<file path="config.mk">
export PLATFORM = ihp-sg13g2
export DESIGN_NAME = unified_mem_arbiter_flat
export DESIGN_NICKNAME = d
export VERILOG_FILES = /design/src/rtl/unified_mem_arbiter_if.sv /design/src/rtl/unified_mem_arbiter.sv /design/src/flat_wrapper.sv
export SDC_FILE = /design/constraint.sdc
export NUM_CORES = 1
export LEC_CHECK = 0
export ABC_AREA = 1
export BUFFER_PORTS_ARGS = -buffer_cell sg13g2_buf_4
export CAP_MARGIN = 0
export CORE_MARGIN = 20
export CORE_UTILIZATION = 43
export DETAILED_ROUTE_END_ITERATION = 8
export PLACE_DENSITY = 0.77
export SYNTH_ARGS = -nofsm -noshare
export SYNTH_HDL_FRONTEND = slang
export SYNTH_SLANG_ARGS = --single-unit
</file>
<file path="constraint.sdc">
create_clock -name clk -period 1 [get_ports clk]
set_input_delay 0.2 -clock clk [delete_from_list [all_inputs] [get_ports clk]]
set_output_delay 0.2 -clock clk [all_outputs]
set_load 0.02 [all_outputs]
</file>
<file path="src/rtl/unified_mem_arbiter_if.sv">
// Bus bundle between the pipeline (IF/MEM stages), the unified-memory arbiter and the memory.
// The arbiter uses the slave modport; the pipeline/memory environment uses master.
interface unified_mem_arbiter_if #(
  parameter int MEM_ADDR_W = 10
);
  logic                  if_req;
  logic [63:0]           if_addr;
  logic [31:0]           if_rdata;
  logic                  if_valid;
  logic                  d_req;
  logic                  d_we;
  logic [63:0]           d_addr;
  logic [63:0]           d_wdata;
  logic [63:0]           d_rdata;
  logic                  d_valid;
  logic                  stall_if;
  logic                  stall_mem;
  logic                  mem_req;
  logic                  mem_we;
  logic [MEM_ADDR_W-1:0] mem_addr;
  logic [63:0]           mem_wdata;
  logic                  mem_ack;
  logic [63:0]           mem_rdata;
  logic                  err;

  modport slave (
    input  if_req, if_addr, d_req, d_we, d_addr, d_wdata, mem_ack, mem_rdata,
    output if_rdata, if_valid, d_rdata, d_valid, stall_if, stall_mem,
           mem_req, mem_we, mem_addr, mem_wdata, err
  );

  modport master (
    output if_req, if_addr, d_req, d_we, d_addr, d_wdata, mem_ack, mem_rdata,
    input  if_rdata, if_valid, d_rdata, d_valid, stall_if, stall_mem,
           mem_req, mem_we, mem_addr, mem_wdata, err
  );
endinterface

</file>
<file path="src/rtl/unified_mem_arbiter.sv">
// Arbitrates one single-port memory between instruction fetch and load/store, data first with a
// streak limiter against fetch starvation. Define MEM_ARB_TIMEOUT_EN to add the mem_ack watchdog.
module unified_mem_arbiter #(
  parameter int MEM_ADDR_W   = 10,
  parameter int MAX_D_STREAK = 2,
  parameter int TIMEOUT      = 255
) (
  input  logic                 clk,
  input  logic                 reset,
  unified_mem_arbiter_if.slave bus
);
  localparam int STK_W = (MAX_D_STREAK < 1) ? 1 : $clog2(MAX_D_STREAK + 1);

  typedef enum logic [1:0] {
    IDLE    = 2'd0,
    GRANT_I = 2'd1,
    GRANT_D = 2'd2,
    RESP    = 2'd3
  } state_t;

  state_t           state_r;
  logic [STK_W-1:0] streak_r;
  logic             hi_word_r;
  logic             pick_d_s;
  logic             timeout_s;
  logic             unused_addr_s;

  assign unused_addr_s = ^{bus.if_addr[63:MEM_ADDR_W], bus.d_addr[63:MEM_ADDR_W]};

  // Data wins unless fetch is waiting and data already used up its streak.
  always_comb begin
    pick_d_s = bus.d_req & (~bus.if_req | (streak_r < STK_W'(MAX_D_STREAK)));
  end

  // Stalls are gated by reset so every output reads 0 while reset is held.
  assign bus.stall_if  = reset & bus.if_req & ~bus.if_valid;
  assign bus.stall_mem = reset & bus.d_req & ~bus.d_valid;

`ifdef MEM_ARB_TIMEOUT_EN
  localparam int WAIT_W = ($clog2(TIMEOUT + 1) > 8) ? $clog2(TIMEOUT + 1) : 8;
  logic [WAIT_W-1:0] wait_r;

  // Watchdog fires on the last allowed GRANT cycle; a real ack in that cycle still wins.
  always_comb begin
    timeout_s = (wait_r == WAIT_W'(TIMEOUT - 1)) & ~bus.mem_ack;
  end
`else
  // Without the watchdog the arbiter waits for mem_ack indefinitely.
  always_comb begin
    timeout_s = 1'b0;
  end
`endif

  // Arbiter FSM with all bus outputs registered.
  always_ff @(posedge clk or negedge reset) begin
    if (!reset) begin
      state_r       <= IDLE;
      streak_r      <= '0;
      hi_word_r     <= 1'b0;
      bus.mem_req   <= 1'b0;
      bus.mem_we    <= 1'b0;
      bus.mem_addr  <= '0;
      bus.mem_wdata <= 64'd0;
      bus.if_valid  <= 1'b0;
      bus.if_rdata  <= 32'd0;
      bus.d_valid   <= 1'b0;
      bus.d_rdata   <= 64'd0;
      bus.err       <= 1'b0;
`ifdef MEM_ARB_TIMEOUT_EN
      wait_r        <= '0;
`endif
    end else begin
      case (state_r)
        IDLE: begin
          bus.if_valid <= 1'b0;
          bus.d_valid  <= 1'b0;
`ifdef MEM_ARB_TIMEOUT_EN
          wait_r       <= '0;
`endif
          if (pick_d_s) begin
            state_r       <= GRANT_D;
            bus.mem_req   <= 1'b1;
            bus.mem_we    <= bus.d_we;
            bus.mem_addr  <= bus.d_addr[MEM_ADDR_W-1:0];
            bus.mem_wdata <= bus.d_wdata;
            // pick_d_s with if_req pending implies streak below the limit, so this saturates.
            streak_r      <= bus.if_req ? (streak_r + STK_W'(1)) : '0;
          end else if (bus.if_req) begin
            state_r       <= GRANT_I;
            bus.mem_req   <= 1'b1;
            bus.mem_we    <= 1'b0;
            bus.mem_addr  <= bus.if_addr[MEM_ADDR_W-1:0];
            bus.mem_wdata <= 64'd0;
            hi_word_r     <= bus.if_addr[2];
            streak_r      <= '0;
          end else begin
            state_r <= IDLE;
          end
        end
        GRANT_I, GRANT_D: begin
          if (bus.mem_ack || timeout_s) begin
            state_r       <= RESP;
            bus.mem_req   <= 1'b0;
            bus.mem_we    <= 1'b0;
            bus.mem_addr  <= '0;
            bus.mem_wdata <= 64'd0;
            if (state_r == GRANT_I) begin
              bus.if_valid <= 1'b1;
              if (timeout_s) begin
                bus.if_rdata <= 32'd0;
              end else begin
                bus.if_rdata <= hi_word_r ? bus.mem_rdata[63:32] : bus.mem_rdata[31:0];
              end
            end else begin
              bus.d_valid <= 1'b1;
              if (timeout_s) begin
                bus.d_rdata <= 64'd0;
              end else if (!bus.mem_we) begin
                bus.d_rdata <= bus.mem_rdata;
              end else begin
                bus.d_rdata <= bus.d_rdata;
              end
            end
            if (timeout_s) begin
              bus.err <= 1'b1;
            end else begin
              bus.err <= bus.err;
            end
          end else begin
`ifdef MEM_ARB_TIMEOUT_EN
            wait_r <= wait_r + WAIT_W'(1);
`endif
            state_r <= state_r;
          end
        end
        RESP: begin
          bus.if_valid <= 1'b0;
          bus.d_valid  <= 1'b0;
          state_r      <= IDLE;
        end
        default: begin
          state_r <= IDLE;
        end
      endcase
    end
  end
endmodule

</file>
<file path="src/flat_wrapper.sv">
// flat-port wrapper written by rule: the top's interface ports become plain ports
module unified_mem_arbiter_flat 
#(
  parameter int MEM_ADDR_W   = 10,
  parameter int MAX_D_STREAK = 2,
  parameter int TIMEOUT      = 255
)
  (clk, reset, bus_if_req, bus_if_addr, bus_d_req, bus_d_we, bus_d_addr, bus_d_wdata, bus_mem_ack, bus_mem_rdata, bus_if_rdata, bus_if_valid, bus_d_rdata, bus_d_valid, bus_stall_if, bus_stall_mem, bus_mem_req, bus_mem_we, bus_mem_addr, bus_mem_wdata, bus_err);
  unified_mem_arbiter_if #(.MEM_ADDR_W(MEM_ADDR_W)) bus_i ();
  input  logic clk;
  input  logic reset;
  input wire logic [$bits(bus_i.if_req)-1:0] bus_if_req;
  input wire logic [$bits(bus_i.if_addr)-1:0] bus_if_addr;
  input wire logic [$bits(bus_i.d_req)-1:0] bus_d_req;
  input wire logic [$bits(bus_i.d_we)-1:0] bus_d_we;
  input wire logic [$bits(bus_i.d_addr)-1:0] bus_d_addr;
  input wire logic [$bits(bus_i.d_wdata)-1:0] bus_d_wdata;
  input wire logic [$bits(bus_i.mem_ack)-1:0] bus_mem_ack;
  input wire logic [$bits(bus_i.mem_rdata)-1:0] bus_mem_rdata;
  output wire logic [$bits(bus_i.if_rdata)-1:0] bus_if_rdata;
  output wire logic [$bits(bus_i.if_valid)-1:0] bus_if_valid;
  output wire logic [$bits(bus_i.d_rdata)-1:0] bus_d_rdata;
  output wire logic [$bits(bus_i.d_valid)-1:0] bus_d_valid;
  output wire logic [$bits(bus_i.stall_if)-1:0] bus_stall_if;
  output wire logic [$bits(bus_i.stall_mem)-1:0] bus_stall_mem;
  output wire logic [$bits(bus_i.mem_req)-1:0] bus_mem_req;
  output wire logic [$bits(bus_i.mem_we)-1:0] bus_mem_we;
  output wire logic [$bits(bus_i.mem_addr)-1:0] bus_mem_addr;
  output wire logic [$bits(bus_i.mem_wdata)-1:0] bus_mem_wdata;
  output wire logic [$bits(bus_i.err)-1:0] bus_err;
  assign bus_i.if_req = bus_if_req;
  assign bus_i.if_addr = bus_if_addr;
  assign bus_i.d_req = bus_d_req;
  assign bus_i.d_we = bus_d_we;
  assign bus_i.d_addr = bus_d_addr;
  assign bus_i.d_wdata = bus_d_wdata;
  assign bus_i.mem_ack = bus_mem_ack;
  assign bus_i.mem_rdata = bus_mem_rdata;
  assign bus_if_rdata = bus_i.if_rdata;
  assign bus_if_valid = bus_i.if_valid;
  assign bus_d_rdata = bus_i.d_rdata;
  assign bus_d_valid = bus_i.d_valid;
  assign bus_stall_if = bus_i.stall_if;
  assign bus_stall_mem = bus_i.stall_mem;
  assign bus_mem_req = bus_i.mem_req;
  assign bus_mem_we = bus_i.mem_we;
  assign bus_mem_addr = bus_i.mem_addr;
  assign bus_mem_wdata = bus_i.mem_wdata;
  assign bus_err = bus_i.err;
  unified_mem_arbiter #(.MEM_ADDR_W(MEM_ADDR_W), .MAX_D_STREAK(MAX_D_STREAK), .TIMEOUT(TIMEOUT)) u_core (.clk(clk), .reset(reset), .bus(bus_i));
endmodule
</file>
<file path="ihp-sg13g2_excerpts/config.mk">
# From ihp-sg13g2/config.mk (excerpt)
# The design's config.mk overrides what is set with ?=.
export DONT_USE_CELLS += \
sg13g2_lgcp_1 \
sg13g2_sighold \
sg13g2_slgcp_1 \
sg13g2_dfrbp_2
export IO_PLACER_V ?= Metal2
export IO_PLACER_H ?= Metal3
export CORE_MARGIN ?= 17.5
export PLACE_DENSITY ?= 0.65
export MIN_ROUTING_LAYER    ?= Metal2
export MAX_ROUTING_LAYER    ?= Metal5
</file>
<file path="ihp-sg13g2_excerpts/tech.lef">
# From ihp-sg13g2/lef/sg13g2_tech.lef (excerpt)
LAYER Metal2
  TYPE ROUTING ;
  DIRECTION VERTICAL ;
  PITCH 0.48 ;
  WIDTH 0.20 ;
END Metal2
LAYER Metal3
  TYPE ROUTING ;
  DIRECTION HORIZONTAL ;
  PITCH 0.42 ;
  WIDTH 0.20 ;
END Metal3
LAYER Metal4
  TYPE ROUTING ;
  DIRECTION VERTICAL ;
  PITCH 0.48 ;
  WIDTH 0.20 ;
END Metal4
LAYER Metal5
  TYPE ROUTING ;
  DIRECTION HORIZONTAL ;
  PITCH 0.42 ;
  WIDTH 0.20 ;
END Metal5
# From ihp-sg13g2/lef/sg13g2_stdcell.lef (excerpt)
SITE CoreSite
  CLASS CORE ;
  SIZE 0.48 BY 3.78 ;
END CoreSite
</file>
<file path="ihp-sg13g2_excerpts/setRC.tcl">
# From ihp-sg13g2/setRC.tcl (excerpt)
# Resistance in kohm and capacitance in pF, per um of wire. Final timing uses extracted values instead.
set_layer_rc -layer Metal2 -resistance 2.53519E-03 -capacitance 1.69121E-04
set_layer_rc -layer Metal3 -resistance 1.54329E-03 -capacitance 1.82832E-04
set_layer_rc -layer Metal4 -resistance 6.31424E-04 -capacitance 1.66454E-04
set_layer_rc -layer Metal5 -resistance 6.84051E-04 -capacitance 8.57431E-05
set_wire_rc -signal -resistance 2.07259E-03 -capacitance 1.73072E-04
set_wire_rc -clock -resistance 2.48603E-03 -capacitance 1.44812E-04
</file>
<file path="ihp-sg13g2_excerpts/cells.lib">
/* Excerpt of the cell library that the flow read, with its values unchanged. Cells: for some kinds
   of gate, the type with the most total area after synthesis of run 1. It also covers part of the
   worst setup path after synthesis of run 1. Delay tables are given for some arcs of that path, cut
   to the rows and columns near its slews and loads. Where several tables fit an arc's edges, the
   slowest sets its delay; tables that set no delay on this path are left out. Other cells,
   attributes and tables are omitted. */
/* ihp-sg13g2/lib/sg13g2_stdcell_typ_1p20V_25C.lib */
library (sg13g2_stdcell_typ_1p20V_25C) {
  delay_model : table_lookup;
  capacitive_load_unit (1,pf);
  leakage_power_unit : "1pW";
  time_unit : "1ns";
  voltage_unit : "1V";
  nom_temperature : 25;
  nom_voltage : 1.2;
  operating_conditions (sg13g2_stdcell_typ_1p20V_25C) {
    process : 1;
    temperature : 25;
    voltage : 1.2;
  }
  lu_table_template (TIMING_DELAY_7x7ds1) {
    variable_1 : input_net_transition;
    variable_2 : total_output_net_capacitance;
  }
  cell (sg13g2_buf_8) {
    area : 23.5872;
    pin (X) {
      direction : "output";
      function : "A";
      max_capacitance : 2.4;
      timing () {
        related_pin : "A";
        timing_sense : positive_unate;
        timing_type : combinational;
        cell_rise (TIMING_DELAY_7x7ds1) {
          index_1 ("0.0186, 0.0966");
          index_2 ("0.001, 0.1872");
          values ( \
            "0.0558704, 0.128711", \
            "0.0936785, 0.167695" \
          );
        }
      }
    }
    pin (A) {
      direction : "input";
      capacitance : 0.00856578;
    }
  }
  cell (sg13g2_dfrbpq_1) {
    area : 48.9888;
    cell_leakage_power : 510.516;
    pin (Q) {
      direction : "output";
      function : "IQ";
      max_capacitance : 0.3;
      timing () {
        related_pin : "CLK";
        timing_sense : non_unate;
        timing_type : rising_edge;
        cell_rise (TIMING_DELAY_7x7ds1) {
          index_1 ("0.0186, 0.0966");
          index_2 ("0.001, 0.0234");
          values ( \
            "0.156312, 0.221556", \
            "0.193883, 0.259702" \
          );
        }
      }
    }
    pin (CLK) {
      direction : "input";
      capacitance : 0.00276968;
    }
    pin (D) {
      direction : "input";
      capacitance : 0.00141962;
    }
    pin (RESET_B) {
      direction : "input";
      capacitance : 0.00508666;
    }
    ff (IQ,IQN) {
      clear : "RESET_B'";
      clocked_on : "CLK";
      next_state : "D";
    }
  }
  cell (sg13g2_mux2_1) {
    area : 18.144;
    cell_leakage_power : 246.339;
    pin (X) {
      direction : "output";
      function : "(!S*A0)+(S*A1)";
      max_capacitance : 0.3;
    }
    pin (A0) {
      direction : "input";
      capacitance : 0.00278055;
    }
    pin (A1) {
      direction : "input";
      capacitance : 0.00288461;
    }
    pin (S) {
      direction : "input";
      capacitance : 0.00505031;
    }
  }
  cell (sg13g2_nand2_1) {
    area : 7.2576;
    cell_leakage_power : 81.2456;
    pin (Y) {
      direction : "output";
      function : "!(A*B)";
      max_capacitance : 0.3;
    }
    pin (A) {
      direction : "input";
      capacitance : 0.00288593;
    }
    pin (B) {
      direction : "input";
      capacitance : 0.00297812;
    }
  }
  cell (sg13g2_nand2_2) {
    area : 10.8864;
    pin (Y) {
      direction : "output";
      function : "!(A*B)";
      max_capacitance : 0.6;
      timing () {
        related_pin : "A";
        timing_sense : negative_unate;
        timing_type : combinational;
        cell_fall (TIMING_DELAY_7x7ds1) {
          index_1 ("0.0186, 0.0966, 0.174");
          index_2 ("0.001, 0.0468, 0.078");
          values ( \
            "0.027759, 0.128487, 0.194985", \
            "0.0486642, 0.169885, 0.237191", \
            "0.0604594, 0.205843, 0.277278" \
          );
        }
      }
    }
    pin (A) {
      direction : "input";
      capacitance : 0.00559162;
    }
    pin (B) {
      direction : "input";
      capacitance : 0.00571313;
    }
  }
  cell (sg13g2_nor2b_1) {
    area : 9.072;
    cell_leakage_power : 130.258;
    pin (Y) {
      direction : "output";
      function : "!(A+!B_N)";
      max_capacitance : 0.3;
    }
    pin (A) {
      direction : "input";
      capacitance : 0.00292348;
    }
    pin (B_N) {
      direction : "input";
      capacitance : 0.00226593;
    }
  }
  cell (sg13g2_o21ai_1) {
    area : 9.072;
    cell_leakage_power : 126.64;
    pin (Y) {
      direction : "output";
      function : "!((A1+A2)*B1)";
      max_capacitance : 0.3;
    }
    pin (A1) {
      direction : "input";
      capacitance : 0.00337155;
    }
    pin (A2) {
      direction : "input";
      capacitance : 0.0033406;
    }
    pin (B1) {
      direction : "input";
      capacitance : 0.00320963;
    }
  }
  cell (sg13g2_xor2_1) {
    area : 14.5152;
    pin (X) {
      direction : "output";
      function : "(A^B)";
      max_capacitance : 0.3;
      timing () {
        related_pin : "A";
        timing_sense : positive_unate;
        timing_type : combinational;
        when : "!B";
        cell_rise (TIMING_DELAY_7x7ds1) {
          index_1 ("0.0186, 0.0966, 0.174");
          index_2 ("0.001, 0.0234");
          values ( \
            "0.0718354, 0.20564", \
            "0.108702, 0.241829", \
            "0.133612, 0.266107" \
          );
        }
      }
    }
    pin (A) {
      direction : "input";
      capacitance : 0.00574527;
    }
    pin (B) {
      direction : "input";
      capacitance : 0.00513561;
    }
  }
}
</file>
# [Cells and area after synthesis of run 1, for the excerpt's cell types]
[synth_cells_by_type] cell="dfrbpq_1" n=179 total_area_um2=8769.0
[synth_cells_by_type] cell="nand2_1" n=215 total_area_um2=1560.4
[synth_cells_by_type] cell="mux2_1" n=65 total_area_um2=1179.4
[synth_cells_by_type] cell="o21ai_1" n=78 total_area_um2=707.6
[synth_cells_by_type] cell="nor2b_1" n=70 total_area_um2=635.0
[synth_cells_by_type] cell="buf_8" n=3 total_area_um2=70.8
[synth_cells_by_type] cell="nand2_2" n=2 total_area_um2=21.8
[synth_cells_by_type] cell="xor2_1" n=1 total_area_um2=14.5
[synth_cells_by_type] cell="other types (13)" n=205 total_area_um2=1694.6
[synth_cells_by_type] cell="all cells" n=818 total_area_um2=14653.1

# [Worst setup path after synthesis of run 1, arc by arc]
# No wires, ideal clock.
[synth_launch] path_type="register -> register" launch_clock_arrival_ns=0.0000
[synth_arcs] cell="dfrbpq_1" pins="CLK -> Q" edge_in_out="rise -> rise" input_transition_ns=0.0000 fanout=5 output_load_pF=0.0211 cell_delay_ns=0.2059
[synth_arcs] cell="xor2_1" pins="A -> X" edge_in_out="rise -> rise" input_transition_ns=0.0945 fanout=2 output_load_pF=0.0115 cell_delay_ns=0.1699
[synth_arcs] cell="nand2_2" pins="A -> Y" edge_in_out="rise -> fall" input_transition_ns=0.1251 fanout=5 output_load_pF=0.0121 cell_delay_ns=0.0846
[synth_arcs] cell="nand2_1" pins="A -> Y" edge_in_out="fall -> rise" input_transition_ns=0.0652 fanout=1 output_load_pF=0.0039 cell_delay_ns=0.0451
[synth_arcs] cell="buf_4" pins="A -> X" edge_in_out="rise -> rise" input_transition_ns=0.0354 fanout=6 output_load_pF=0.0220 cell_delay_ns=0.0971
[synth_arcs] cell="buf_8" pins="A -> X" edge_in_out="rise -> rise" input_transition_ns=0.0397 fanout=10 output_load_pF=0.0366 cell_delay_ns=0.0801
[synth_arcs] cell="buf_8" pins="A -> X" edge_in_out="rise -> rise" input_transition_ns=0.0324 fanout=10 output_load_pF=0.0310 cell_delay_ns=0.0743
[synth_arcs] cell="nand2_1" pins="B -> Y" edge_in_out="rise -> fall" input_transition_ns=0.0294 fanout=1 output_load_pF=0.0028 cell_delay_ns=0.0463
[synth_arcs] cell="nand2_1" pins="A -> Y" edge_in_out="fall -> rise" input_transition_ns=0.0349 fanout=1 output_load_pF=0.0014 cell_delay_ns=0.0284
[synth_path_end] arrival_time_ns=0.8316 required_ns=0.8816 slack_ns=0.0500

==> results.txt, run 1 <==
----------------------------------------------------
[Setup path]
  Crit path DAT ... 1.39 ns
  Critical Path Slowest Stage Cell ... sg13g2_dfrbpq_2
  Required arrival time at the worst endpoint ... 1.25 ns
  Highest cell delay on the worst timing path ... 0.19 ns
  Critical Path End Type ... flip-flop
  R2r setup slk ... -0.14 ns
  Startpoint type of the worst setup path ... flip-flop
  Series of cell instances along the critical path ... xor2_1 > buf_1 > inv_2 > nand2_2 > buf_8 > buf_8 > nor2b_1 > nand2_1 > nand2_1
  Worst-path fanout max ... 7
  Critical path class ... flip-flop to flip-flop
  Crit path launch ... u_core.state_r[0]
  Critical path endpoint ... u_core.bus.mem_wdata[1]
  Start of the worst register-to-register path ... u_core.state_r[0]
  Depth of the worst register-to-register path ... 9
  Endpoint of the most critical register-to-register path ... u_core.bus.mem_wdata[1]

[Finish]
  Area Overhead vs Synth ... 60.7%
  Non-Filler Instances ... 1336
  Diode count ... 0
  Layout cell share with drive strength beyond 1 ... 44.2%
  Top library cells by usage in the layout, fill and taps aside ... sg13g2_buf_4, sg13g2_dfrbpq_1, sg13g2_nand2_1
  Final nets ... 1587
  Most common library cell in the layout ignoring fill and taps ... sg13g2_buf_4

[Clocking]
  Clock-pin slew reported for the worst setup and hold paths after clock tree synthesis ... 0.03 ns
  Clock latency on the worst-skew pair ... 0.37 ns
  Number of clock buffers inserted by TritonCTS ... 49
  H-tree levels ... 5
  Clock tree from TritonCTS ... done
  Sink count of the clock tree ... 179
  Root Buffer ... sg13g2_buf_8
  Clock buffer depth ... 3

[Timing]
  Fmax achieved ... 875 MHz
  Slew @ Worst Pin ... 0.246 ns
  Count of final hold-check violations ... 0
  Part of the cycle the worst path needs ... 114%
  Max_slew headroom ... 90.2%
  Final Max Slew Viols ... 0
  Minimum clock period after layout ... 1.14 ns
  Max-fanout violation count ... 1
  Final setup margin ... -0.142 ns
  Setup repair after global routing missed its margin ... yes
  Worst Clk Skew ... 0.00505 ns
  Sum Neg Setup Slack ... -5.16 ns
  Final setup vio count ... 79

[Synthesis]
  Parity-gate share of the synthesized area counting xor and xnor cells ... 0.0991%
  Share of the synthesized area in compound gates (AO/OA/AOI/OAI) ... 5.16%
  Seq cells post-synth ... 179
  Netlist Area Pre-Place ... 14700 um^2
  Number of warnings issued by yosys ... 1
  Average cell area after synthesis ... 17.9 um^2
  Sequential fraction of the synthesis area ... 59.8%
  Gate count of the mapped netlist ... 818
  Simple-Gate Fraction of Synth Area ... 21.2%
  Dominant combinational cell family by area after synthesis ... simple AND/OR/NAND/NOR gates
  Count of distinct cell types in the synthesized netlist ... 21
  Net count after synthesis ... 1080
  Share of synthesized area spent on multiplexers ... 8.05%

[Run status]
  Violated checks ... max-fanout violations, negative setup slack
  Status ... finished, violations left

[Floorplan]
  Tap cells ... 0
  Die width ... 225 um
  Starting utilization of the core area ... 43.8%
  Number of placement rows ... 48
  Height of the die ... 225 um
  Top Ports ... 439
  Placeable core region ... 33400 um^2
  Die Outline Area ... 50400 um^2

[Run]
  Number of maximum-capacitance constraint violations ... 0

[Routing]
  Via total after detailed routing ... 7408
  Drc violations ... 0
  Total wirelength of the detailed-routed design ... 42100 um
  Initial drt markers ... 353
  Mean number of vias per cell ... 5.54
  Count of TritonRoute iterations in the first routing pass ... 5
  DR WL/cell ... 31.5 um
  Count of antenna-violating nets left after detailed routing ... 0

[Power and ir drop]
  Sequential power share ... 41.4%
  Cell Int Power ... 25400 uW
  Leakage power ... 0.888 uW
  Portion of total power attributed to combinational logic ... 38.3%
  Psw ... 9870 uW
  Clock network fraction of total power ... 20.2%
  Switching Share ... 28.0%
  Maximum ir drop on the vdd rail ... 45.3 mV
  Power density over cell area ... 1500 nW/um^2

[Placed design]
  Routability congestion estimate from global placement ... 0.620
  Count of port buffers added during placement ... 329
  DP HPWL ... 32300 um
  Instance count after placement with tap cells included ... 1248

[Hold path]
  Classification of the worst-slack hold path ... input port to flip-flop

[GRT]
  Global-route wire length before repair ... 59500 um
  Largest net degree at the start of global routing ... 17
  Global routing usage summed across all routing layers ... 10.4%
  Overflow left after global routing ... 0
  Number of global-route vias before repair ... 7767
  Number of antenna violations at the first check in global routing ... 0

----------------------------------------------------
## cells in the mapped netlist (all sizes together)
cell,instances,share of area (%)
a21o,1,0.087
a21oi,4,0.25
buf,57,3.9
dfrbpq,179,60
inv,45,1.7
mux2,65,8.0
nand2,217,11
nand2b,3,0.19
nand3,80,5.0
nor2,15,0.77
nor2b,70,4.3
nor3,2,0.12
o21ai,78,4.8
tielo,1,0.050
xor2,1,0.099
## worst max-delay path, delay by kind of cell, from the launching register on
family / cells / cell delay, ns
XOR/XNOR: 1 / 0.12
buffers and inverters: 4 / 0.34
flip-flops: 1 / 0.19
AND/OR/NAND/NOR: 4 / 0.35
## power by group through the flow
stage | Combinational, uW | Clock (uW) | Sequential (uW)
2_1_floorplan | 4190 | 0 | 15800
3_3_place_gp | 11500 | 0 | 14500
3_5_place_dp | 11800 | 0 | 14600
4_1_cts | 12500 | 7140 | 14600
5_1_grt | 14400 | 7480 | 14800
6_report | 13500 | 7120 | 14600
## metal layers
metal   part of all wire (%)  wire, um  global-route usage (%)
Metal2                    52     21800                    24.9
Metal3                    46     19400                    17.6
Metal4                   2.0       847                  0.0433
Metal5                 0.014         6                       0
## state kept, by name, summed over array words and instances (netlist names)
signal	cells
u_core.bus.mem_addr	10
u_core.bus.if_rdata	32
u_core.bus.mem_req	1
u_core.state_r	2
u_core.bus.if_valid	1
u_core.bus.mem_wdata	64
u_core.bus.d_rdata	64
u_core.streak_r	2
u_core.bus.d_valid	1
u_core.hi_word_r	1
u_core.bus.mem_we	1
## cell families (layout without fill, tap and decap cells)
logic type,Yosys count,after routing
AO/OA/AOI/OAI,83,83
AND/OR/NAND/NOR,387,387
buffers and inverters,102,620
multiplexers,65,65
flip-flops,179,179
XOR/XNOR,1,1
other,1,1
## metrics by stage
step / setup WS, ns / cell area [um^2] / total power, uW / hold slack (ns) / utilization, %
after floorplan: 0.0500 / 14700 / 20000 / 0.261 / -
after global placement: -0.128 / 20700 / 26100 / 0.276 / 61.8
after detailed placement: -0.289 / 20700 / 26400 / 0.282 / 61.9
after CTS: -0.0774 / 22700 / 34200 / 0.000128 / 68.0
after global routing: -0.202 / 23500 / 36600 / 0.0000376 / 70.4
final: -0.142 / 23500 / 35200 / 0.0216 / 70.4
## timing repair
action / 4_1_cts / 5_1_grt
endpoints found under the hold margin: 6 / 13
resized for setup: 69 / 109
setup endpoints to repair: 162 / 168
setup buffers: 1 / 6
pin swaps: 6 / 31
hold buffers: 6 / 13
## worst min path at each step
stage / start / end / slack (ns) / cells past startpoint
after floorplan: u_core.streak_r[0] / u_core.streak_r[0] / 0.26 / 1
after global placement: u_core.streak_r[0] / u_core.streak_r[0] / 0.28 / 1
after detailed placement: u_core.bus.d_rdata[3] / u_core.bus.d_rdata[3] / 0.28 / 2
after CTS: bus_mem_rdata[50] / u_core.bus.d_rdata[50] / 0.0001 / 2
after global routing: bus_mem_rdata[43] / u_core.bus.d_rdata[43] / 0.00004 / 2
final: bus_mem_rdata[50] / u_core.bus.d_rdata[50] / 0.02 / 2
## cell type report
class | count | area [um^2]
fill | 1393 | 9900
clock inverter | 13 | 70.8
inverter | 45 | 249
multi-input combinational | 536 | 5410
tie | 1 | 7.26
timing repair buffer | 513 | 7520
sequential | 179 | 8780
clock buffer | 49 | 1500
(Power assumes the default switching activity.)
==> run 2, diff against run 1 <==
- ABC_AREA: 1 -> not set
- CORE_UTILIZATION: 43 -> 42
- PLACE_DENSITY: 0.77 -> 0.76
- SETUP_SLACK_MARGIN: not set -> 0.05
==> run 2 against run 1 <==
The flow still finishes with violations (max-fanout violations, negative setup slack). Fmax rose by 6.9%. Register-to-register slack improved by 0.07 ns. Die area decreased by 1.1%. Via count is 14% lower. First-iteration DRC count fell by 31%. Synthesized cell count shrank 23%. Combinational power grew 14%. Clock-buffer cell count unchanged. Critical path type unchanged. Highest routed layer unchanged.
==> results.txt, run 2 <==
----------------------------------------------------
[Setup path]
  Crit path DAT ... 1.31 ns (was 1.39 ns)
  Startpoint type of the worst setup path ... flip-flop (unchanged)
  Critical path class ... flip-flop to flip-flop (unchanged)
  Critical Path End Type ... flip-flop (unchanged)
  Required arrival time at the worst endpoint ... 1.25 ns (about the same)
  Worst-path fanout max ... 8 (was 7)

[Floorplan]
  Height of the die ... 223 um (was 225 um)
  Placeable core region ... 32500 um^2 (was 33400 um^2)
  Top Ports ... 439 (unchanged)
  Tap cells ... 0 (unchanged)
  Number of placement rows ... 47 (was 48)
  Starting utilization of the core area ... 43.5% (was 43.8%)
  Die width ... 223 um (was 225 um)
  Die Outline Area ... 49900 um^2 (was 50400 um^2)

[Clocking]
  Root Buffer ... sg13g2_buf_8 (unchanged)
  H-tree levels ... 5 (unchanged)
  Clock tree from TritonCTS ... done (unchanged)
  Number of clock buffers inserted by TritonCTS ... 49 (unchanged)
  Clock buffer depth ... 3 (unchanged)
  Clock latency on the worst-skew pair ... 0.37 ns (about the same)
  Clock-pin slew reported for the worst setup and hold paths after clock tree synthesis ... 0.03 ns (about the same)
  Sink count of the clock tree ... 179 (unchanged)

[Routing]
  Detailed-routed wire length on Metal4 ... 630 um (was 847 um)
  DR WL/cell ... 33.3 um (was 31.5 um)
  Initial drt markers ... 242 (was 353)
  Routed length on Metal2 ... 18500 um (was 21800 um)
  Count of antenna-violating nets left after detailed routing ... 0 (unchanged)
  Mean number of vias per cell ... 5.61 (was 5.54)
  Via total after detailed routing ... 6352 (was 7408)
  Drc violations ... 0 (unchanged)
  Routed wl Metal3 ... 18600 um (was 19400 um)
  Total wirelength of the detailed-routed design ... 37700 um (was 42100 um)
  Count of TritonRoute iterations in the first routing pass ... 4 (was 5)

[Placed design]
  Routability congestion estimate from global placement ... 0.627 (was 0.620)
  DP HPWL ... 30200 um (was 32300 um)
  Count of port buffers added during placement ... 329 (unchanged)
  Post-Place Cell Area ... 20100 um^2 (was 20700 um^2)

[Timing]
  Slew @ Worst Pin ... 0.239 ns (was 0.246 ns)
  Minimum clock period after layout ... 1.07 ns (was 1.14 ns)
  Setup repair after global routing missed its margin ... yes (unchanged)
  Fmax achieved ... 936 MHz (was 875 MHz)
  Part of the cycle the worst path needs ... 107% (was 114%)
  Count of final hold-check violations ... 0 (unchanged)
  Final setup vio count ... 156 (was 79)
  Worst Clk Skew ... 0.00467 ns (was 0.00505 ns)
  Max-fanout violation count ... 1 (unchanged)
  Final setup margin ... -0.0689 ns (was -0.142 ns)
  Max_slew headroom ... 90.5% (was 90.2%)
  Final Max Slew Viols ... 0 (unchanged)

[GRT]
  Global-route wire length before repair ... 55300 um (was 59500 um)
  Global routing usage summed across all routing layers ... 9.82% (was 10.4%)
  Overflow left after global routing ... 0 (unchanged)
  Number of global-route vias before repair ... 7029 (was 7767)
  Number of antenna violations at the first check in global routing ... 0 (unchanged)
  Largest net degree at the start of global routing ... 17 (unchanged)

[Synthesis]
  Gate count of the mapped netlist ... 630 (was 818)
  Count of distinct cell types in the synthesized netlist ... 22 (was 21)
  Largest area contributor in the synthesized netlist ... sg13g2_dfrbpq_1 (unchanged)
  Seq cells post-synth ... 179 (unchanged)
  Synth top area cells ... sg13g2_dfrbpq_1, sg13g2_mux2_1, sg13g2_and2_1, sg13g2_o21ai_1, sg13g2_a21oi_1 (was sg13g2_dfrbpq_1, sg13g2_nand2_1, sg13g2_mux2_1, sg13g2_nand3_1, sg13g2_o21ai_1)
  Most numerous cell types in the synthesized netlist ... sg13g2_dfrbpq_1, sg13g2_mux2_1, sg13g2_and2_1, sg13g2_o21ai_1, sg13g2_a21oi_1 (was sg13g2_nand2_1, sg13g2_dfrbpq_1, sg13g2_nand3_1, sg13g2_o21ai_1, sg13g2_nor2b_1)
  Most used standard cell by instance count after synthesis ... sg13g2_dfrbpq_1 (was sg13g2_nand2_1)
  Dominant synthesized flop cell ... sg13g2_dfrbpq_1 (unchanged)
  Average cell area after synthesis ... 22.4 um^2 (was 17.9 um^2)
  Share of Yosys cell area claimed by the top area cell type ... 62.1% (was 59.8%)
  Sequential fraction of the synthesis area ... 62.1% (was 59.8%)
  Netlist Area Pre-Place ... 14100 um^2 (was 14700 um^2)
  Net count after synthesis ... 892 (was 1080)
  Number of warnings issued by yosys ... 1 (unchanged)

[Finish]
  Area taken by multi-input logic gates ... 4850 um^2 (was 5410 um^2)
  Diode count ... 0 (unchanged)
  Final nets ... 1384 (was 1587)
  # fillers ... 1352 (was 1393)
  Area used by sequential logic in the layout ... 8780 um^2 (unchanged)
  Final std cell area, no fill ... 22800 um^2 (was 23500 um^2)
  Registers with the most flip-flops ... u_core.bus.d_rdata x64, u_core.bus.mem_wdata x64, u_core.bus.if_rdata x32 (unchanged)
  Top library cells by usage in the layout, fill and taps aside ... sg13g2_buf_4, sg13g2_dfrbpq_1, sg13g2_mux2_1 (was sg13g2_buf_4, sg13g2_dfrbpq_1, sg13g2_nand2_1)
  Most common library cell in the layout ignoring fill and taps ... sg13g2_buf_4 (unchanged)
  Area Overhead vs Synth ... 61.5% (was 60.7%)
  Layout cell share with drive strength beyond 1 ... 42.8% (was 44.2%)

[Power and ir drop]
  Post-layout power ... 38400 uW (was 35200 uW)
  Maximum ir drop on the vdd rail ... 33.9 mV (was 45.3 mV)
  Leakage power ... 0.876 uW (was 0.888 uW)
  Power density over cell area ... 1680 nW/um^2 (was 1500 nW/um^2)

[Run status]
  Status ... finished, violations left (unchanged)
  Violated checks ... max-fanout violations, negative setup slack (unchanged)

[Hold path]
  Classification of the worst-slack hold path ... input port to flip-flop (unchanged)

[Run]
  Number of maximum-capacitance constraint violations ... 0 (unchanged)

----------------------------------------------------
run 2: changes by cell type in the layout (fill, tap and decap cells not counted), moves of 18 or more:
cell            change
sg13g2_buf_2       -18
sg13g2_inv_1       -38
sg13g2_mux2_1      +69
sg13g2_nand2_2     -46
sg13g2_a21oi_1     +39
sg13g2_nand3_1     -73
sg13g2_and2_1      +67
sg13g2_nor2b_2     -45
sg13g2_o21ai_1     -33
sg13g2_nand2_1    -130
run 2: metal layers:
| layer | track usage, % | share of wire (%) |
|---|---|---|
| Metal5 | 0 | 0.042 |
| Metal4 | 0.0435 | 1.7 |
| Metal3 | 17.5 | 49 |
| Metal2 | 22.2 | 49 |
run 2: repair_timing:
action	CTS	global route
pin swaps	30	47
setup endpoints to repair	178	173
setup buffers	6	8
resized for setup	45	51
hold buffers	4	5
hold endpoints to repair	4	5
run 2: cell type report:
cell class              instances  area share (%)
clock buffers                  49            6.59
inverters                       5           0.119
tie cells                       1          0.0318
multi-input cells             398            21.3
clock inverters                13           0.310
flip-flops and latches        179            38.5
repair buffers                488            33.2
run 2: metrics by stage:
step / TNS (ns) / instances / utilization [%] / worst slack [ns] / hold slack, ns
floorplan: -0.681 / 630 / - / -0.0136 / 0.270
global placement: -8.82 / 1048 / 61.7 / -0.0863 / 0.275
detailed placement: -13.05 / 1048 / 61.7 / -0.132 / 0.279
CTS: -5.37 / 1120 / 68.1 / -0.0657 / 0.0000824
global route: -13.18 / 1133 / 70.2 / -0.117 / 0.0000681
finish: -5.39 / 1133 / 70.2 / -0.0689 / 0.0233
run 2: path summary, 6_finish.rpt:
check / from / endpoint / slack, ns / cells after the start
max in group asynchronous: reset / u_core.bus.mem_wdata[51] / 0.50 / 3
max reg2reg: u_core.state_r[1] / u_core.bus.mem_wdata[59] / -0.07 / 7
max: u_core.state_r[1] / u_core.bus.mem_wdata[59] / -0.07 / 7
min: bus_mem_rdata[13] / u_core.bus.d_rdata[13] / 0.02 / 2
min in group asynchronous: reset / u_core.bus.mem_wdata[46] / 0.04 / 1
min reg2reg: u_core.bus.if_rdata[7] / u_core.bus.if_rdata[7] / 0.29 / 2
run 2: where the power goes:
group | switching, uW | internal, uW | total (uW)
logic | 6340 | 9100 | 15400
registers | 1370 | 14600 | 15900
clock network | 2270 | 4780 | 7050
run 2: cell families after synthesis:
kind of cell | count (synthesis) | share of synthesized area, %
DFF | 179 | 62.1
and+or+nand+nor | 167 | 10.3
muxes | 134 | 17.2
AOI/OAI and AO/OA | 96 | 6.36
buffers and inverters | 52 | 3.93
xor gates and xnor gates | 1 | 0.103
other | 1 | 0.0514
run 2: worst max-delay path, cell delays in order, from the launching register on:
cell	delay (ns)
sg13g2_dfrbpq_2	0.20
sg13g2_buf_2	0.09
sg13g2_buf_8	0.08
sg13g2_nor2b_2	0.09
sg13g2_a21oi_2	0.11
sg13g2_buf_8	0.14
sg13g2_buf_16	0.09
sg13g2_mux2_1	0.14
==> run 3, diff against run 2 <==
- CORE_UTILIZATION: 42 -> 43
- CTS_BUF_LIST: not set -> sg13g2_buf_4
- PLACE_DENSITY: 0.76 -> 0.78
==> run 3 against run 2 <==
The run still ends with max-fanout violations, negative setup slack unresolved. Combinational power up 21%. Routed wire length grew 16%. Core utilization up 6.9 points. Register-to-register slack lost 0.05 ns. Final area rose by 8.6%. Die area down 1.9%. Sequential share of layout area down 1.9 points. Setup slack got worse by 0.052 ns. Clock-buffer cell count unchanged. Flip-flop and latch count is the same.
==> results.txt, run 3 (synthesis gave the netlist of run 2 again) <==
----------------------------------------------------
[Setup path]
  Startpoint type of the worst setup path ... flip-flop (unchanged)
  Required arrival time at the worst endpoint ... 1.27 ns (was 1.25 ns)
  Highest cell delay on the worst timing path ... 0.21 ns (was 0.20 ns)
  Critical path class ... flip-flop to flip-flop (unchanged)
  WP buf/inv ... 4 (unchanged)
  Worst-path fanout max ... 4 (was 8)
  Series of cell instances along the critical path ... xor2_1 > nor3_2 > buf_8 > buf_16 > buf_16 > buf_16 > and2_1 > mux2_1 (was buf_2 > buf_8 > nor2b_2 > a21oi_2 > buf_8 > buf_16 > mux2_1)
  Total stage count of the critical path ... 8 (was 7)
  Crit path DAT ... 1.39 ns (was 1.31 ns)
  Depth of the worst register-to-register path ... 8 (was 7)
  CP top delay family ... buffers and inverters (unchanged)
  Critical Path End Type ... flip-flop (unchanged)
  Cell with the most instances on the worst path ... sg13g2_buf_16 (was sg13g2_buf_8)
  Critical Path Slowest Stage Cell ... sg13g2_dfrbpq_2 (unchanged)

[Power and ir drop]
  Leakage power ... 0.812 uW (was 0.876 uW)
  Power density over cell area ... 1590 nW/um^2 (was 1680 nW/um^2)
  Post-layout power ... 39400 uW (was 38400 uW)
  Maximum ir drop on the vdd rail ... 27.5 mV (was 33.9 mV)

[Run status]
  Status ... finished, violations left (unchanged)
  Violated checks ... max-fanout violations, negative setup slack (unchanged)

[Run]
  Number of maximum-capacitance constraint violations ... 0 (unchanged)

[Routing]
  Mean number of vias per cell ... 5.73 (was 5.61)
  Drc violations ... 0 (unchanged)
  Detailed-routed wire length on Metal4 ... 1080 um (was 630 um)
  Total wirelength of the detailed-routed design ... 44000 um (was 37700 um)
  Count of antenna-violating nets left after detailed routing ... 0 (unchanged)
  Routed wl Metal3 ... 19600 um (was 18600 um)
  Via total after detailed routing ... 7097 (was 6352)
  Initial drt markers ... 359 (was 242)
  Count of TritonRoute iterations in the first routing pass ... 4 (unchanged)
  DR WL/cell ... 35.5 um (was 33.3 um)
  Highest routed metal layer ... Metal4 (was Metal5)
  Routed length on Metal2 ... 23300 um (was 18500 um)

[Finish]
  Area taken by multi-input logic gates ... 4840 um^2 (was 4850 um^2)
  Area Overhead vs Synth ... 75.5% (was 61.5%)
  Diode count ... 0 (unchanged)
  Final std cell area, no fill ... 24800 um^2 (was 22800 um^2)
  Area used by sequential logic in the layout ... 9060 um^2 (was 8780 um^2)
  Final nets ... 1489 (was 1384)
  Layout cell share with drive strength beyond 1 ... 51.5% (was 42.8%)
  # fillers ... 1064 (was 1352)
  Top library cells by usage in the layout, fill and taps aside ... sg13g2_buf_4, sg13g2_dfrbpq_2, sg13g2_buf_8 (was sg13g2_buf_4, sg13g2_dfrbpq_1, sg13g2_mux2_1)
  Most common library cell in the layout ignoring fill and taps ... sg13g2_buf_4 (unchanged)
  Registers with the most flip-flops ... u_core.bus.d_rdata x64, u_core.bus.mem_wdata x64, u_core.bus.if_rdata x32 (unchanged)

[Clocking]
  Clock buffer depth ... 3 (unchanged)
  Root Buffer ... sg13g2_buf_4 (was sg13g2_buf_8)
  Clock-pin slew reported for the worst setup and hold paths after clock tree synthesis ... 0.05 ns (was 0.03 ns)
  Number of clock buffers inserted by TritonCTS ... 49 (unchanged)
  H-tree levels ... 5 (unchanged)
  Sink count of the clock tree ... 179 (unchanged)
  Clock latency on the worst-skew pair ... 0.40 ns (was 0.37 ns)
  Clock tree from TritonCTS ... done (unchanged)

[Timing]
  Setup repair after global routing missed its margin ... yes (unchanged)
  Slew @ Worst Pin ... 0.254 ns (was 0.239 ns)
  Max_slew headroom ... 89.9% (was 90.5%)
  Final setup vio count ... 157 (was 156)
  Final setup margin ... -0.121 ns (was -0.0689 ns)
  Count of final hold-check violations ... 0 (unchanged)
  Part of the cycle the worst path needs ... 112% (was 107%)
  Worst Clk Skew ... 0.0147 ns (was 0.00467 ns)
  Final Max Slew Viols ... 0 (unchanged)
  Fmax achieved ... 892 MHz (was 936 MHz)
  Minimum clock period after layout ... 1.12 ns (was 1.07 ns)
  Max-fanout violation count ... 1 (unchanged)

[Placed design]
  Post-Place Cell Area ... 20100 um^2 (about the same)
  DP HPWL ... 29400 um (was 30200 um)
  Count of port buffers added during placement ... 329 (unchanged)
  Routability congestion estimate from global placement ... 0.630 (was 0.627)

[Hold path]
  Cells on Worst Hold Path ... 3 (was 2)
  Classification of the worst-slack hold path ... input port to flip-flop (unchanged)

[GRT]
  Number of global-route vias before repair ... 7163 (was 7029)
  Global routing usage summed across all routing layers ... 10.4% (was 9.82%)
  Number of antenna violations at the first check in global routing ... 0 (unchanged)
  Overflow left after global routing ... 0 (unchanged)
  Largest net degree at the start of global routing ... 17 (unchanged)
  Global-route wire length before repair ... 56500 um (was 55300 um)

[Floorplan]
  Tap cells ... 0 (unchanged)
  Die width ... 221 um (was 223 um)
  Height of the die ... 221 um (was 223 um)
  Die Outline Area ... 48900 um^2 (was 49900 um^2)
  Top Ports ... 439 (unchanged)
  Starting utilization of the core area ... 43.9% (was 43.5%)
  Placeable core region ... 32100 um^2 (was 32500 um^2)
  Number of placement rows ... 47 (unchanged)

----------------------------------------------------
## run 3: worst paths after layout
check	slack, ns	start	to
max	-0.12	u_core.state_r[1]	u_core.bus.mem_wdata[11]
min	0.06	bus_d_wdata[19]	u_core.bus.mem_wdata[19]
max reg2reg	-0.12	u_core.state_r[1]	u_core.bus.mem_wdata[11]
min reg2reg	0.30	u_core.bus.if_rdata[5]	u_core.bus.if_rdata[5]
max in group asynchronous	0.53	reset	u_core.bus.mem_wdata[56]
min in group asynchronous	0.12	reset	u_core.bus.d_rdata[0]
## run 3: layout make-up
type                       count  share of cell area, %
timing repair buffer         593                   40.6
sequential                   179                   36.6
multi-input combinational    398                   19.5
clock buffer                  49                   2.87
clock inverter                13                  0.286
inverter                       5                  0.110
tie                            1                 0.0293
## run 3: report_power, final
group	switching, uW	internal (uW)
sequential	1880	15100
clock	1850	1830
combinational	6950	11800
total	10700	28700
## run 3: worst min-delay path: cells and delay by family
family / cells / cell delay, ns
multiplexers: 1 / 0.10
AND/OR/NAND/NOR: 1 / 0.06
buffers and inverters: 1 / 0.06
## run 3: per-layer routing
| layer | GRT usage (%) | vias to the layer above |
|---|---|---|
| Metal5 | 0 | - |
| Metal4 | 0 | 0 |
| Metal3 | 17.6 | 159 |
| Metal2 | 24.7 | 3427 |
| Metal1 | - | 3511 |
## run 3: timing repair
action	4_1_cts	5_1_grt
setup endpoints to repair	178	348
hold endpoints to repair	62	4
gates cloned	0	0
pin swaps	41	21
setup buffers	15	47
resized for setup	74	290
hold buffers	62	4
## run 3: through the flow
| step | cells | util, % | setup slack, ns | TNS (ns) | hold slack [ns] |
|---|---|---|---|---|---|
| after global placement | 1048 | 62.4 | -0.177 | -16.33 | 0.276 |
| after global routing | 1238 | 77.1 | -0.163 | -15.98 | 0.00868 |
| after detailed placement | 1051 | 62.5 | -0.363 | -23.19 | 0.279 |
| after floorplan | 630 | - | -0.0136 | -0.681 | 0.270 |
| after CTS | 1189 | 71.2 | -0.0850 | -6.29 | 0.000409 |
| final | 1238 | 77.1 | -0.121 | -5.84 | 0.0577 |
